**src/rtl/i2c_arb_pkg.sv**
```systemverilog
// Shared types and constants for the I2C command arbiter slice.
package i2c_arb_pkg;

  localparam int unsigned FRAME_W = 24;

  // Codec device addresses (8-bit write form as sent on the bus)
  localparam logic [7:0] ES8156_ADDR = 8'h12;
  localparam logic [7:0] ADC_ADDR    = 8'h40;

  typedef enum logic [2:0] {
    ST_IDLE,
    ST_START,
    ST_WAIT_DONE,
    ST_WAIT_REL,
    ST_RESP
  } state_e;

  // Build a write frame {dev_addr, reg_addr, data}
  function automatic logic [FRAME_W-1:0] pack_frame(input logic [7:0] dev,
                                                    input logic [7:0] reg_addr,
                                                    input logic [7:0] data);
    return {dev, reg_addr, data};
  endfunction

endpackage

```
**src/rtl/i2c_cmd_arbiter_rr_arbiter.sv**
```systemverilog
// Combinational round-robin picker: first requester at or after rr_ptr.
module rr_arbiter #(
  parameter  int unsigned NUM_REQ = 2,
  localparam int unsigned IDX_W   = (NUM_REQ > 1) ? $clog2(NUM_REQ) : 1
) (
  input  logic [NUM_REQ-1:0] req,
  input  logic [IDX_W-1:0]   rr_ptr,
  output logic [NUM_REQ-1:0] pick,
  output logic [IDX_W-1:0]   pick_idx
);

  logic             found;
  logic [IDX_W:0]   sum;
  logic [IDX_W-1:0] idx;

  // Search upward from rr_ptr, wrapping at NUM_REQ; first hit wins
  always_comb begin
    pick     = '0;
    pick_idx = '0;
    found    = 1'b0;
    sum      = '0;
    idx      = '0;
    for (int unsigned k = 0; k < NUM_REQ; k++) begin
      sum = {1'b0, rr_ptr} + (IDX_W+1)'(k);
      if (sum >= (IDX_W+1)'(NUM_REQ)) begin
        sum = sum - (IDX_W+1)'(NUM_REQ);
      end
      idx = sum[IDX_W-1:0];
      if (!found && req[idx]) begin
        found     = 1'b1;
        pick[idx] = 1'b1;
        pick_idx  = idx;
      end
    end
  end

endmodule

```
**src/rtl/i2c_cmd_arbiter.sv**
```systemverilog
// Round-robin sharing of one I2C write engine with NACK retry and watchdog.
module i2c_cmd_arbiter
  import i2c_arb_pkg::*;
#(
  parameter int unsigned NUM_REQ     = 2,
  parameter int unsigned MAX_RETRY   = 2,
  parameter int unsigned TIMEOUT_CYC = 60000
) (
  input  logic                   clk_12M,
  input  logic                   rst,
  input  logic [NUM_REQ-1:0]     req,
  input  logic [NUM_REQ*24-1:0]  req_data,
  output logic [NUM_REQ-1:0]     gnt,
  output logic [NUM_REQ-1:0]     done,
  output logic [NUM_REQ-1:0]     err,
  output logic                   busy,
  output logic                   eng_start,
  output logic [23:0]            eng_data,
  input  logic                   eng_done,
  input  logic                   eng_nack
);

  localparam int unsigned IDX_W = (NUM_REQ > 1) ? $clog2(NUM_REQ) : 1;
  localparam int unsigned CNT_W = $clog2(TIMEOUT_CYC);
  localparam logic [CNT_W-1:0] CNT_LAST  = CNT_W'(TIMEOUT_CYC - 1);
  localparam logic [2:0]       RETRY_MAX = 3'(MAX_RETRY);
  localparam logic [IDX_W-1:0] IDX_LAST  = IDX_W'(NUM_REQ - 1);

  state_e               state_q, state_d;
  logic [NUM_REQ-1:0]   gnt_q, gnt_d;
  logic [NUM_REQ-1:0]   done_q, done_d;
  logic [NUM_REQ-1:0]   err_q, err_d;
  logic                 eng_start_q, eng_start_d;
  logic [FRAME_W-1:0]   eng_data_q, eng_data_d;
  logic [IDX_W-1:0]     rr_ptr_q, rr_ptr_d;
  logic [IDX_W-1:0]     owner_q, owner_d;
  logic [2:0]           retry_cnt_q, retry_cnt_d;
  logic [CNT_W-1:0]     tmo_cnt_q, tmo_cnt_d;
  logic                 nack_q, nack_d;
  logic                 tmo_q, tmo_d;

  logic [NUM_REQ-1:0]   pick;
  logic [IDX_W-1:0]     pick_idx;
  logic                 tmo_hit;
  logic [CNT_W-1:0]     tmo_next;

  rr_arbiter #(.NUM_REQ(NUM_REQ)) u_rr (
    .req      (req),
    .rr_ptr   (rr_ptr_q),
    .pick     (pick),
    .pick_idx (pick_idx)
  );

  assign tmo_hit  = (tmo_cnt_q == CNT_LAST);
  assign tmo_next = tmo_hit ? tmo_cnt_q : tmo_cnt_q + 1'b1;

  // Next-state, counters and response pulses
  always_comb begin
    state_d     = state_q;
    gnt_d       = gnt_q;
    done_d      = '0;
    err_d       = '0;
    eng_start_d = eng_start_q;
    eng_data_d  = eng_data_q;
    rr_ptr_d    = rr_ptr_q;
    owner_d     = owner_q;
    retry_cnt_d = retry_cnt_q;
    tmo_cnt_d   = tmo_cnt_q;
    nack_d      = nack_q;
    tmo_d       = tmo_q;

    unique case (state_q)
      ST_IDLE: begin
        // The owner still holds req during its done/err cycle, so that
        // cycle is skipped to avoid re-granting from a stale level.
        if ((|req) && !(|done_q) && !(|err_q)) begin
          eng_data_d  = req_data[int'(pick_idx)*FRAME_W +: FRAME_W];
          gnt_d       = pick;
          owner_d     = pick_idx;
          retry_cnt_d = '0;
          state_d     = ST_START;
        end
      end
      ST_START: begin
        eng_start_d = 1'b1;
        tmo_cnt_d   = '0;
        nack_d      = 1'b0;
        tmo_d       = 1'b0;
        state_d     = ST_WAIT_DONE;
      end
      ST_WAIT_DONE: begin
        tmo_cnt_d = tmo_next;
        if (eng_done) begin
          eng_start_d = 1'b0;
          nack_d      = eng_nack;
          state_d     = ST_WAIT_REL;
        end else if (tmo_hit) begin
          eng_start_d = 1'b0;
          tmo_d       = 1'b1;
          state_d     = ST_RESP;
        end
      end
      ST_WAIT_REL: begin
        tmo_cnt_d = tmo_next;
        if (!eng_done) begin
          if (nack_q && (retry_cnt_q < RETRY_MAX)) begin
            retry_cnt_d = retry_cnt_q + 3'd1;
            state_d     = ST_START;
          end else begin
            state_d = ST_RESP;
          end
        end else if (tmo_hit) begin
          tmo_d   = 1'b1;
          state_d = ST_RESP;
        end
      end
      ST_RESP: begin
        if (tmo_q || nack_q) begin
          err_d[owner_q] = 1'b1;
        end else begin
          done_d[owner_q] = 1'b1;
        end
        gnt_d    = '0;
        rr_ptr_d = (owner_q == IDX_LAST) ? '0 : owner_q + 1'b1;
        state_d  = ST_IDLE;
      end
      default: begin
        state_d = ST_IDLE;
      end
    endcase
  end

  // State and datapath registers with synchronous reset
  always_ff @(posedge clk_12M) begin
    if (rst) begin
      state_q     <= ST_IDLE;
      gnt_q       <= '0;
      done_q      <= '0;
      err_q       <= '0;
      eng_start_q <= 1'b0;
      eng_data_q  <= '0;
      rr_ptr_q    <= '0;
      owner_q     <= '0;
      retry_cnt_q <= '0;
      tmo_cnt_q   <= '0;
      nack_q      <= 1'b0;
      tmo_q       <= 1'b0;
    end else begin
      state_q     <= state_d;
      gnt_q       <= gnt_d;
      done_q      <= done_d;
      err_q       <= err_d;
      eng_start_q <= eng_start_d;
      eng_data_q  <= eng_data_d;
      rr_ptr_q    <= rr_ptr_d;
      owner_q     <= owner_d;
      retry_cnt_q <= retry_cnt_d;
      tmo_cnt_q   <= tmo_cnt_d;
      nack_q      <= nack_d;
      tmo_q       <= tmo_d;
    end
  end

  assign gnt       = gnt_q;
  assign done      = done_q;
  assign err       = err_q;
  assign busy      = (state_q != ST_IDLE);
  assign eng_start = eng_start_q;
  assign eng_data  = eng_data_q;

endmodule

```
**config.mk**
```make
export PLATFORM = ihp-sg13g2
export DESIGN_NAME = i2c_cmd_arbiter
export DESIGN_NICKNAME = d
export VERILOG_FILES = /design/src/rtl/i2c_arb_pkg.sv /design/src/rtl/i2c_cmd_arbiter_rr_arbiter.sv /design/src/rtl/i2c_cmd_arbiter.sv
export SDC_FILE = /design/constraint.sdc
export NUM_CORES = 1
export LEC_CHECK = 0
export BUFFER_PORTS_ARGS = -buffer_cell sg13g2_buf_2
export CORE_AREA = 18 18 124 127
export DETAILED_ROUTE_END_ITERATION = 16
export DIE_AREA = 0 0 142 145
export PLACE_DENSITY = 0.75
export SYNTH_ARGS = -nofsm -noshare
export SYNTH_HDL_FRONTEND = slang
export SYNTH_HIERARCHICAL = 1
export SYNTH_SLANG_ARGS = --single-unit
export TNS_END_PERCENT = 1
```
**constraint.sdc**
```tcl
create_clock -name clk_12M -period 2.6 [get_ports clk_12M]
set_input_delay 0.39 -clock clk_12M [delete_from_list [all_inputs] [get_ports clk_12M]]
set_output_delay 0.39 -clock clk_12M [all_outputs]
set_load 0.005 [all_outputs]
```
==> flow_metrics.tcl, run 1 <==
set metrics [dict create \
    ys_seq_area_share_pct 51.49 \
    r2r_start "state_q[0]$_SDFFE_PP0P_" \
    drive_gt1_share_pct 22.52 \
    antenna_found_initial 0 \
    timing.fmax_mhz 635.7 \
    clock-root-buffer "buf_4" \
    finalSetupViolations 0 \
    worstPathArrival_ns 1.78 \
    fillers 636 \
    yosysUniqueCellTypes 29 \
    clock_path_buffers 2 \
    layout_common_cells "buf_2, nor2_1, dfrbpq_1, tiehi, nor3_1" \
    min_from "rst" \
    peakVddDrop_mv 2.977 \
    final_common_cell "buf_2" \
    max_slew_margin_pct 87.73 \
    area_growth_pct 29.84 \
    worstPathMaxFanout 8 \
    drtIter0Drc 101 \
    num_vias 2530 \
    drc 0 \
    r2r_end "eng_data[22]$_SDFFE_PP0P_" \
    place_hpwl_um 8310 \
    hold_path_class "in -> reg" \
    hold_violations 0 \
    syn_area_per_cell_um2 16.64 \
    reg2reg_depth 8 \
    grt_pass1_wl_um 16980 \
    grt_pass1_vias 2712 \
    dr.pass1.iters 4 \
    worst_ep_required_time_ns 2.81 \
    htreeDepth 4 \
    cts_tree "built" \
    synthCells 326 \
    drv_cap 0 \
    wirelength_um 10430 \
    ys_ff_latch 57 \
    die_w_um 142 \
    grt_overflow 0 \
    p_total_mw 2.483 \
    whs_path_depth 2 \
    wl_per_cell_um 21.16 \
    die_h_um 145 \
    cts_hold_buf 0 \
    r2r_slack_ns 1.03 \
    ant_nets 0 \
    hold_end "eng_data[20]$_SDFFE_PP0P_" \
    leakagePower_nw 285.0 \
    gp_congestion 0.5607 \
    ys.warnings.count 4 \
    power_density_mw_per_mm2 352.5 \
    fin_crit_sh_pct 60.50 \
    grt_max_degree 17 \
    initial_core_util_pct 48.52 \
    via_per_inst 5.132 \
    clk_latency_ns 0.33 \
    die_area_mm2 0.02059 \
    clock-sinks 57 \
    clock-skew-final_ns 0.002567 \
    core_area_mm2 0.01118 \
    num_antenna_cells 0 \
    nWellTaps 0 \
    drv_slew 0 \
    ioPinCount 86 \
    outcome "finished with violations" \
    failed_checks "max-fanout violations" \
    grt_setup_unrepaired "false" \
    cp-startpoint "state_q[0]$_SDFFE_PP0P_" \
    ctsResizeCount 0 \
    path_clk_slew_ns 0.03 \
    finalSetupTns_ns 0 \
    std_cell_rows 28 \
    worst_pin_slew_ns 0.3077 \
    syn_area_mm2 0.005423 \
    cts_made_buffers 17 \
    period_needed_ns 1.573 \
    io_buffer_count 85 \
    drv_fanout 1 \
    grt.total_usage_pct 7.353 \
    crit_type "reg -> reg" \
    endpoint_kind "register" \
    cp-start-kind "register" \
    nNetsFinal 542 \
    cts_setup_buffers 0 \
]
-- how the worst max path moves through the flow --
stage | end | cells after the start | slack (ns)
floorplan | eng_data[10]$_SDFFE_PP0P_ | 7 | 1.31
finish | eng_data[22]$_SDFFE_PP0P_ | 8 | 1.03
global route | eng_data[19]$_SDFFE_PP0P_ | 8 | 0.86
CTS | eng_data[16]$_SDFFE_PP0P_ | 8 | 1.01
global placement | eng_data[22]$_SDFFE_PP0P_ | 8 | 1.01
detailed placement | eng_data[16]$_SDFFE_PP0P_ | 8 | 0.98
-- per-layer routing --
metal | up-vias | wire (um) | global-route usage (%)
Metal2 | 1081 | 6174 | 19.99
Metal4 | 0 | 167 | 0
Metal3 | 32 | 4092 | 10.41
Metal5 | - | 0 | 0
Metal1 | 1417 | - | -
-- cells in the mapped netlist, drive strengths merged --
library cell	number	share of area, %
nor2	78	11
dfrbpq	57	51
nor3	27	4.5
mux2	25	8.4
buf	21	2.9
a21oi	17	2.8
o21ai	12	2.0
nand2	11	1.5
nand2b	8	1.3
xor2	8	2.1
inv	7	0.70
nand3	7	1.2
nand4	7	1.4
and2	6	1.0
nor4	6	1.6
a21o	5	1.2
nor2b	5	0.84
or2	4	0.67
xnor2	4	1.1
or3	3	0.77
a22oi	2	0.40
and3	2	0.47
and4	2	0.54
nand3b	1	0.23
tiehi	1	0.13
-- worst max-delay path, cell delays in order (launching register included) --
cell      delay, ns
dfrbpq_1       0.23
nor2_1         0.23
nand2_1        0.16
nand2b_1       0.21
buf_1          0.16
buf_1          0.15
buf_1          0.17
nor2_1         0.10
nor3_1         0.04
-- stage by stage --
| stage | instance area, um2 | hold slack [ns] | utilization [%] | cells | worst slack, ns |
|---|---|---|---|---|---|
| 6_report | 7042 | 0.2380 | 63.00 | 493 | 1.027 |
| 2_1_floorplan | 5830 | 0.2597 | - | 382 | 1.306 |
| 4_1_cts | 7042 | 0.2299 | 63.00 | 493 | 1.006 |
| 3_5_place_dp | 6612 | 0.2860 | 59.16 | 469 | 0.9779 |
| 5_1_grt | 7042 | 0.2294 | 63.00 | 493 | 0.8594 |
| 3_3_place_gp | 6612 | 0.2840 | 59.16 | 469 | 1.008 |
-- power breakdown --
part	total, mW	switching, mW	internal [mW]
combinational	0.390	0.211	0.179
clock	0.725	0.255	0.471
sequential	1.37	0.0413	1.33
total	2.48	0.507	1.98
-- state kept, by name, indices dropped and copies added, names as in the netlist, 2 cells and up --
register     flops
done             2
eng_data        24
err              2
gnt              2
retry_cnt_q      3
state_q          3
tmo_cnt_q       16
-- kinds of logic (layout without fill, tap and decap cells) --
logic type	count (synthesis)	after routing	synth area share, %
AND/OR/NAND/NOR	167	167	26.80
flip-flops	57	57	51.49
AO/OA/AOI/OAI	36	36	6.422
buffers and inverters	28	139	3.580
multiplexers	25	25	8.364
XOR/XNOR	12	12	3.212
other	1	57	0.1338
-- area by class of cell --
cell class                 count  area, um2  share of cell area [%]
clock inverter                 7      38.10                  0.5411
sequential                    57       2792                   39.65
inverter                       7      38.10                  0.5411
tie                           57      413.7                   5.875
timing repair buffer         108      938.0                   13.32
multi-input combinational    240       2429                   34.50
clock buffer                  17      391.9                   5.566
Note: power is estimated with default switching activity, not from simulation.
==> inputs of run 2 (changes only) <==
Settings changed: ABC_AREA set to 1, CORE_AREA 18 18 124 127 to 18 18 123 126, DIE_AREA 0 0 142 145 to 0 0 141 144, PLACE_DENSITY 0.75 to 0.77.
Clock period 2.6 ns to 1.43 ns, I/O delays scaled along.
==> run 2 against run 1 <==
Effect of this change: combinational power is 150% higher; global-route usage is 0.057 points lower; the flow still finishes with violations (max-fanout violations); flip-flop and latch count stayed put; clock power is 82% higher; via count is 6.4% higher; sequential share of layout area is 0.78 points higher; fmax is 22% higher; sequential power is 93% higher; count of clock-buffer cells in the layout stayed put; area after synthesis is 4.3% lower; first-iteration DRC count is 42% higher.
==> flow_metrics.tcl, run 2 <==
set metrics [dict create \
    timing.fmax_mhz 773.5 \
    drtIter0Drc 143 \
    std_cell_rows 28 \
    cts_made_buffers 17 \
    ys.warnings.count 4 \
    synthMostInstantiatedCell "a21oi_1" \
    worstPathMaxFanout 8 \
    finalSetupTns_ns 0 \
    antenna_found_initial 0 \
    die_area_mm2 0.02030 \
    drive_gt1_share_pct 23.61 \
    fin_crit_sh_pct 90.41 \
    nNetsFinal 570 \
    synthTopCellsByArea "dfrbpq_1, a21oi_1, nor2_1, o21ai_1, nor2b_1" \
    gp_congestion 0.4396 \
    synthCells 344 \
    finalSetupViolations 0 \
    dr.pass1.iters 4 \
    drc 0 \
    endpoint_kind "register" \
    nWellTaps 0 \
    ioPinCount 86 \
    area_growth_pct 33.03 \
    yosysTopAreaCellShare_pct 53.79 \
    final_common_cell "buf_2" \
    outcome "finished with violations" \
    grt.total_usage_pct 7.296 \
    yosysUniqueCellTypes 25 \
    via_per_inst 5.169 \
    power_density_mw_per_mm2 713.7 \
    period_needed_ns 1.293 \
    ant_nets 0 \
    num_vias 2693 \
    p_total_mw 4.929 \
    clk_latency_ns 0.33 \
    synthFlopType "dfrbpq_1" \
    place_hpwl_um 8584 \
    largest_reg_flops 24 \
    drv_slew 0 \
    synth_common_cells "a21oi_1, dfrbpq_1, nor2_1" \
    num_antenna_cells 0 \
    leakagePower_nw 292.2 \
    grt_setup_unrepaired "false" \
    yosysTopAreaCell "dfrbpq_1" \
    cts_tree "built" \
    die_w_um 141 \
    clock_path_buffers 2 \
    syn_area_per_cell_um2 15.09 \
    layout_common_cells "buf_2, a21oi_1, dfrbpq_1, tiehi, inv_1" \
    worst_pin_slew_ns 0.2196 \
    die_h_um 144 \
    clock-root-buffer "buf_4" \
    initial_core_util_pct 46.87 \
    wirelength_um 10500 \
    ys_ff_latch 57 \
    ys_seq_area_share_pct 53.79 \
    htreeDepth 4 \
    clock-skew-final_ns 0.004330 \
    grt_max_degree 17 \
    io_buffer_count 85 \
    grt_overflow 0 \
    grt_pass1_wl_um 16740 \
    failed_checks "max-fanout violations" \
    max_slew_margin_pct 91.24 \
    worst_ep_required_time_ns 1.62 \
    core_area_mm2 0.01108 \
    wl_per_cell_um 20.16 \
    path_clk_slew_ns 0.03 \
    cp-start-kind "register" \
    crit_type "reg -> reg" \
    drv_fanout 1 \
    clock-sinks 57 \
    syn_area_mm2 0.005191 \
    peakVddDrop_mv 9.450 \
    hold_path_class "in -> reg" \
    worstPathArrival_ns 1.48 \
    grt_pass1_vias 2673 \
    drv_cap 0 \
    hold_violations 0 \
]
==> run 2: per-layer routing <==
metal / vias to the layer above / part of all wire (%) / track usage [%] / routed length (um)
Metal3: 52 / 37 / 9.793 / 3851
Metal4: 0 / 2.6 / 0 / 273
Metal2: 1160 / 61 / 20.55 / 6378
Metal1: 1481 / - / - / -
Metal5: - / 0 / 0 / 0
==> run 2: path summary, 6_finish.rpt <==
path                                                   from                           to  slack [ns]  cells past startpoint
worst max-delay path                state_q[1]$_SDFFE_PP0P_     eng_data[5]$_SDFFE_PP0P_        0.14                      9
worst min-delay path                               eng_done      state_q[2]$_SDFFE_PP0P_        0.07                      2
worst max register to register      state_q[1]$_SDFFE_PP0P_     eng_data[5]$_SDFFE_PP0P_        0.14                      9
worst min register to register  retry_cnt_q[2]$_SDFFE_PP0P_  retry_cnt_q[2]$_SDFFE_PP0P_        0.29                      2
==> run 2: area by class of cell <==
type,instances,area [um2]
Clock buffer,17,391.9
Fill cell,610,4169
Tie cell,57,413.7
Clock inverter,7,38.10
Multi-Input combinational cell,233,2059
Inverter,37,210.5
Timing Repair Buffer,113,999.7
Sequential cell,57,2792
==> run 2: worst max-delay path: stages, from the launching register on <==
cell      delay (ns)
dfrbpq_1        0.19
nor2_1          0.14
nand2_1         0.13
inv_1           0.07
nand2_1         0.13
inv_2           0.11
buf_1           0.10
buf_2           0.12
o21ai_1         0.08
a21oi_1         0.09
==> run 2: logic make-up after synthesis <==
logic type / count (synthesis) / synth area share [%]
buf+inv: 53 / 6.396
compound gates: 96 / 17.06
flops: 57 / 53.79
simple gates: 136 / 22.34
other cells: 1 / 0.1398
xor+xnor: 1 / 0.2796
==> run 2: through the flow <==
| stage | std cells | setup WS (ns) | util (%) | hold WS (ns) | instance area (um2) |
|---|---|---|---|---|---|
| floorplan | 400 | 0.3612 | - | 0.2565 | 5597 |
| global placement | 496 | 0.2032 | 58.39 | 0.2725 | 6467 |
| detailed placement | 497 | 0.05208 | 58.45 | 0.2818 | 6474 |
| CTS | 521 | 0.08121 | 62.34 | 0.04737 | 6904 |
| global route | 521 | 0.0001498 | 62.35 | 0.05054 | 6906 |
| finish | 521 | 0.1372 | 62.35 | 0.06583 | 6906 |
==> run 2: timing repair <==
item,CTS,global route
resized for setup,0,1
setup buffers,0,0
setup endpoints to repair,0,6
hold buffers,0,0
==> run 2: where the power goes <==
group          internal (mW)  switching (mW)  total, mW
Combinational          0.400           0.556      0.956
Clock                  0.855           0.465       1.32
Sequential              2.55           0.107       2.65
Total                   3.80            1.13       4.93
==> inputs of run 3 (changes only) <==
Settings changed: CORE_AREA 18 18 123 126 to 18 18 122 125, CTS_BUF_LIST set to sg13g2_buf_4, DIE_AREA 0 0 141 144 to 0 0 140 143, PLACE_DENSITY 0.77 to 0.79.
==> run 3 against run 2 <==
Effect of this change: the run still ends with max-fanout violations unresolved; core utilization down 0.94 points; combinational power down 2.3%; cell count is 0.58% lower; clock skew up 0.00086 ns; critical path type unchanged; critical endpoint is now eng_data[4]$_SDFFE_PP0P_; largest power group unchanged.
==> flow_metrics.tcl, run 3 (same netlist as run 2, synthesis figures left out) <==
set metrics [dict create \
    outcome "finished with violations" \
    failed_checks "max-fanout violations" \
    nWellTaps 0 \
    hold_path_class "in -> reg" \
    gp_congestion 0.4474 \
    final_core_util_pct 61.41 \
    endpoint_kind "register" \
    fin_crit_sh_pct 90.45 \
    initial_core_util_pct 47.30 \
    peakVddDrop_mv 7.606 \
    final-seq-area_mm2 0.002792 \
    leakagePower_nw 290.5 \
    ioPinCount 86 \
    timing.fmax_mhz 773.2 \
    power_density_mw_per_mm2 656.3 \
    period_needed_ns 1.293 \
    hold_violations 0 \
    place_hpwl_um 8427 \
    die_area_mm2 0.02002 \
    final_common_cell "buf_2" \
    worstPathMaxFanout 7 \
    drv_slew 0 \
    largest_reg_flops 24 \
    drv_cap 0 \
    num_antenna_cells 0 \
    clock_power_share_pct 18.9 \
    grt_max_degree 17 \
    wirelength_um 10340 \
    r2r_start "state_q[1]$_SDFFE_PP0P_" \
    die_w_um 140 \
    grt_setup_unrepaired "false" \
    antenna_found_initial 0 \
    drive_gt1_share_pct 23.55 \
    via_per_inst 5.191 \
    min_from "eng_done" \
    cp-start-kind "register" \
    cts_made_buffers 17 \
    grt_pass1_vias 2613 \
    hold_end "state_q[2]$_SDFFE_PP0P_" \
    drtIter0Drc 158 \
    grt.total_usage_pct 7.493 \
    p_int_mw 3.374 \
    die_h_um 143 \
    grt_pass1_wl_um 16410 \
    grt_overflow 0 \
    worst_pin_slew_ns 0.2197 \
    area_growth_pct 29.81 \
    whs_path_depth 2 \
    max_slew_margin_pct 91.24 \
    layout_common_cells "buf_2, a21oi_1, dfrbpq_1, tiehi, inv_1" \
    seqPwrFrac_pct 60.0 \
    finalSetupTns_ns 0 \
    nNetsFinal 567 \
    dr.pass1.iters 4 \
    htreeDepth 4 \
    clk_latency_ns 0.28 \
    path_clk_slew_ns 0.04 \
    clock-root-buffer "buf_4" \
    fillers 621 \
    r2r_slack_ns 0.14 \
    finalSetupViolations 0 \
    cts_hold_buf 0 \
    worstPathArrival_ns 1.45 \
    switchingPower_mw 1.048 \
    cts_tree "built" \
    worst_ep_required_time_ns 1.58 \
    clock-sinks 57 \
    multiInputGateArea_mm2 0.002063 \
    core_area_mm2 0.01097 \
    ant_nets 0 \
    clock-skew-final_ns 0.005190 \
    p_sw_share_pct 23.70 \
    comb_power_share_pct 21.1 \
    num_vias 2689 \
    wl_per_cell_um 19.95 \
    clock_path_buffers 2 \
    reg2reg_depth 9 \
    crit_type "reg -> reg" \
    std_cell_rows 28 \
    drc 0 \
    drv_fanout 1 \
    r2r_end "eng_data[4]$_SDFFE_PP0P_" \
    io_buffer_count 85 \
]
[run 3: cell count changes in the layout (fill, tap and decap cells not counted)]
cell,before,now
buf_4,1,17
buf_2,90,88
buf_1,22,21
buf_8,17,1
nand2_1,24,23
nand2_2,6,7
[run 3: through the flow]
step	hold slack [ns]	std cells	setup WS, ns	instance area [um2]	power (mW)
final	0.09500	518	0.1366	6739	4.423
after global routing	0.06856	518	0.01081	6739	4.668
after CTS	0.08093	518	0.1313	6735	4.447
after detailed placement	0.2837	494	0.1431	6450	3.605
after global placement	0.2738	494	0.2118	6450	3.572
after floorplan	0.2565	400	0.3612	5597	3.173
[run 3: layout make-up]
| cell class | count | share of cell area, % |
|---|---|---|
| Clock inverter | 7 | 0.5654 |
| Clock buffer | 17 | 3.662 |
| Inverter | 37 | 3.123 |
| Sequential cell | 57 | 41.44 |
| Multi-Input combinational cell | 233 | 30.61 |
| Timing Repair Buffer | 110 | 14.46 |
| Tie cell | 57 | 6.139 |
[run 3: routing by layer]
metal | vias to the layer above | GRT usage [%] | wire (um)
Metal2 | 1159 | 21.40 | 5987
Metal1 | 1476 | - | -
Metal5 | - | 0 | 0
Metal4 | 0 | 0.3133 | 394
Metal3 | 54 | 9.944 | 3953
[run 3: what timing repair did]
action                                  in CTS  in global routing
endpoints found under the hold margin        0                  0
gates resized for setup                      0                  1
endpoints found under the setup margin       0                  3
setup buffers                                0                  0
[run 3: power groups by stage]
| stage | registers [mW] | logic (mW) | clock network, mW |
|---|---|---|---|
| after CTS | 2.65 | 0.932 | 0.861 |
| after floorplan | 2.66 | 0.514 | 0 |
| after global routing | 2.67 | 1.06 | 0.936 |
| after global placement | 2.67 | 0.902 | 0 |
| final | 2.65 | 0.934 | 0.836 |
| after detailed placement | 2.68 | 0.928 | 0 |
[run 3: worst max path at each step]
stage          slack (ns)                        from                         end
4_1_cts              0.13     state_q[1]$_SDFFE_PP0P_    eng_data[4]$_SDFFE_PP0P_
6_report             0.14     state_q[1]$_SDFFE_PP0P_    eng_data[4]$_SDFFE_PP0P_
3_5_place_dp         0.14                      req[1]    eng_data[4]$_SDFFE_PP0P_
5_1_grt              0.01  tmo_cnt_q[14]$_SDFFE_PP0P_  tmo_cnt_q[14]$_SDFFE_PP0P_
2_1_floorplan        0.36   tmo_cnt_q[0]$_SDFFE_PP0P_  tmo_cnt_q[14]$_SDFFE_PP0P_
3_3_place_gp         0.21                      req[1]   eng_data[19]$_SDFFE_PP0P_
[run 3: worst max-delay path, cell delays in order, from the launching register on]
cell	delay (ns)
dfrbpq_1	0.19
nor2_1	0.16
nand2_2	0.10
inv_1	0.07
nand2_1	0.12
inv_2	0.08
buf_2	0.12
buf_1	0.16
o21ai_1	0.10
a21oi_1	0.07
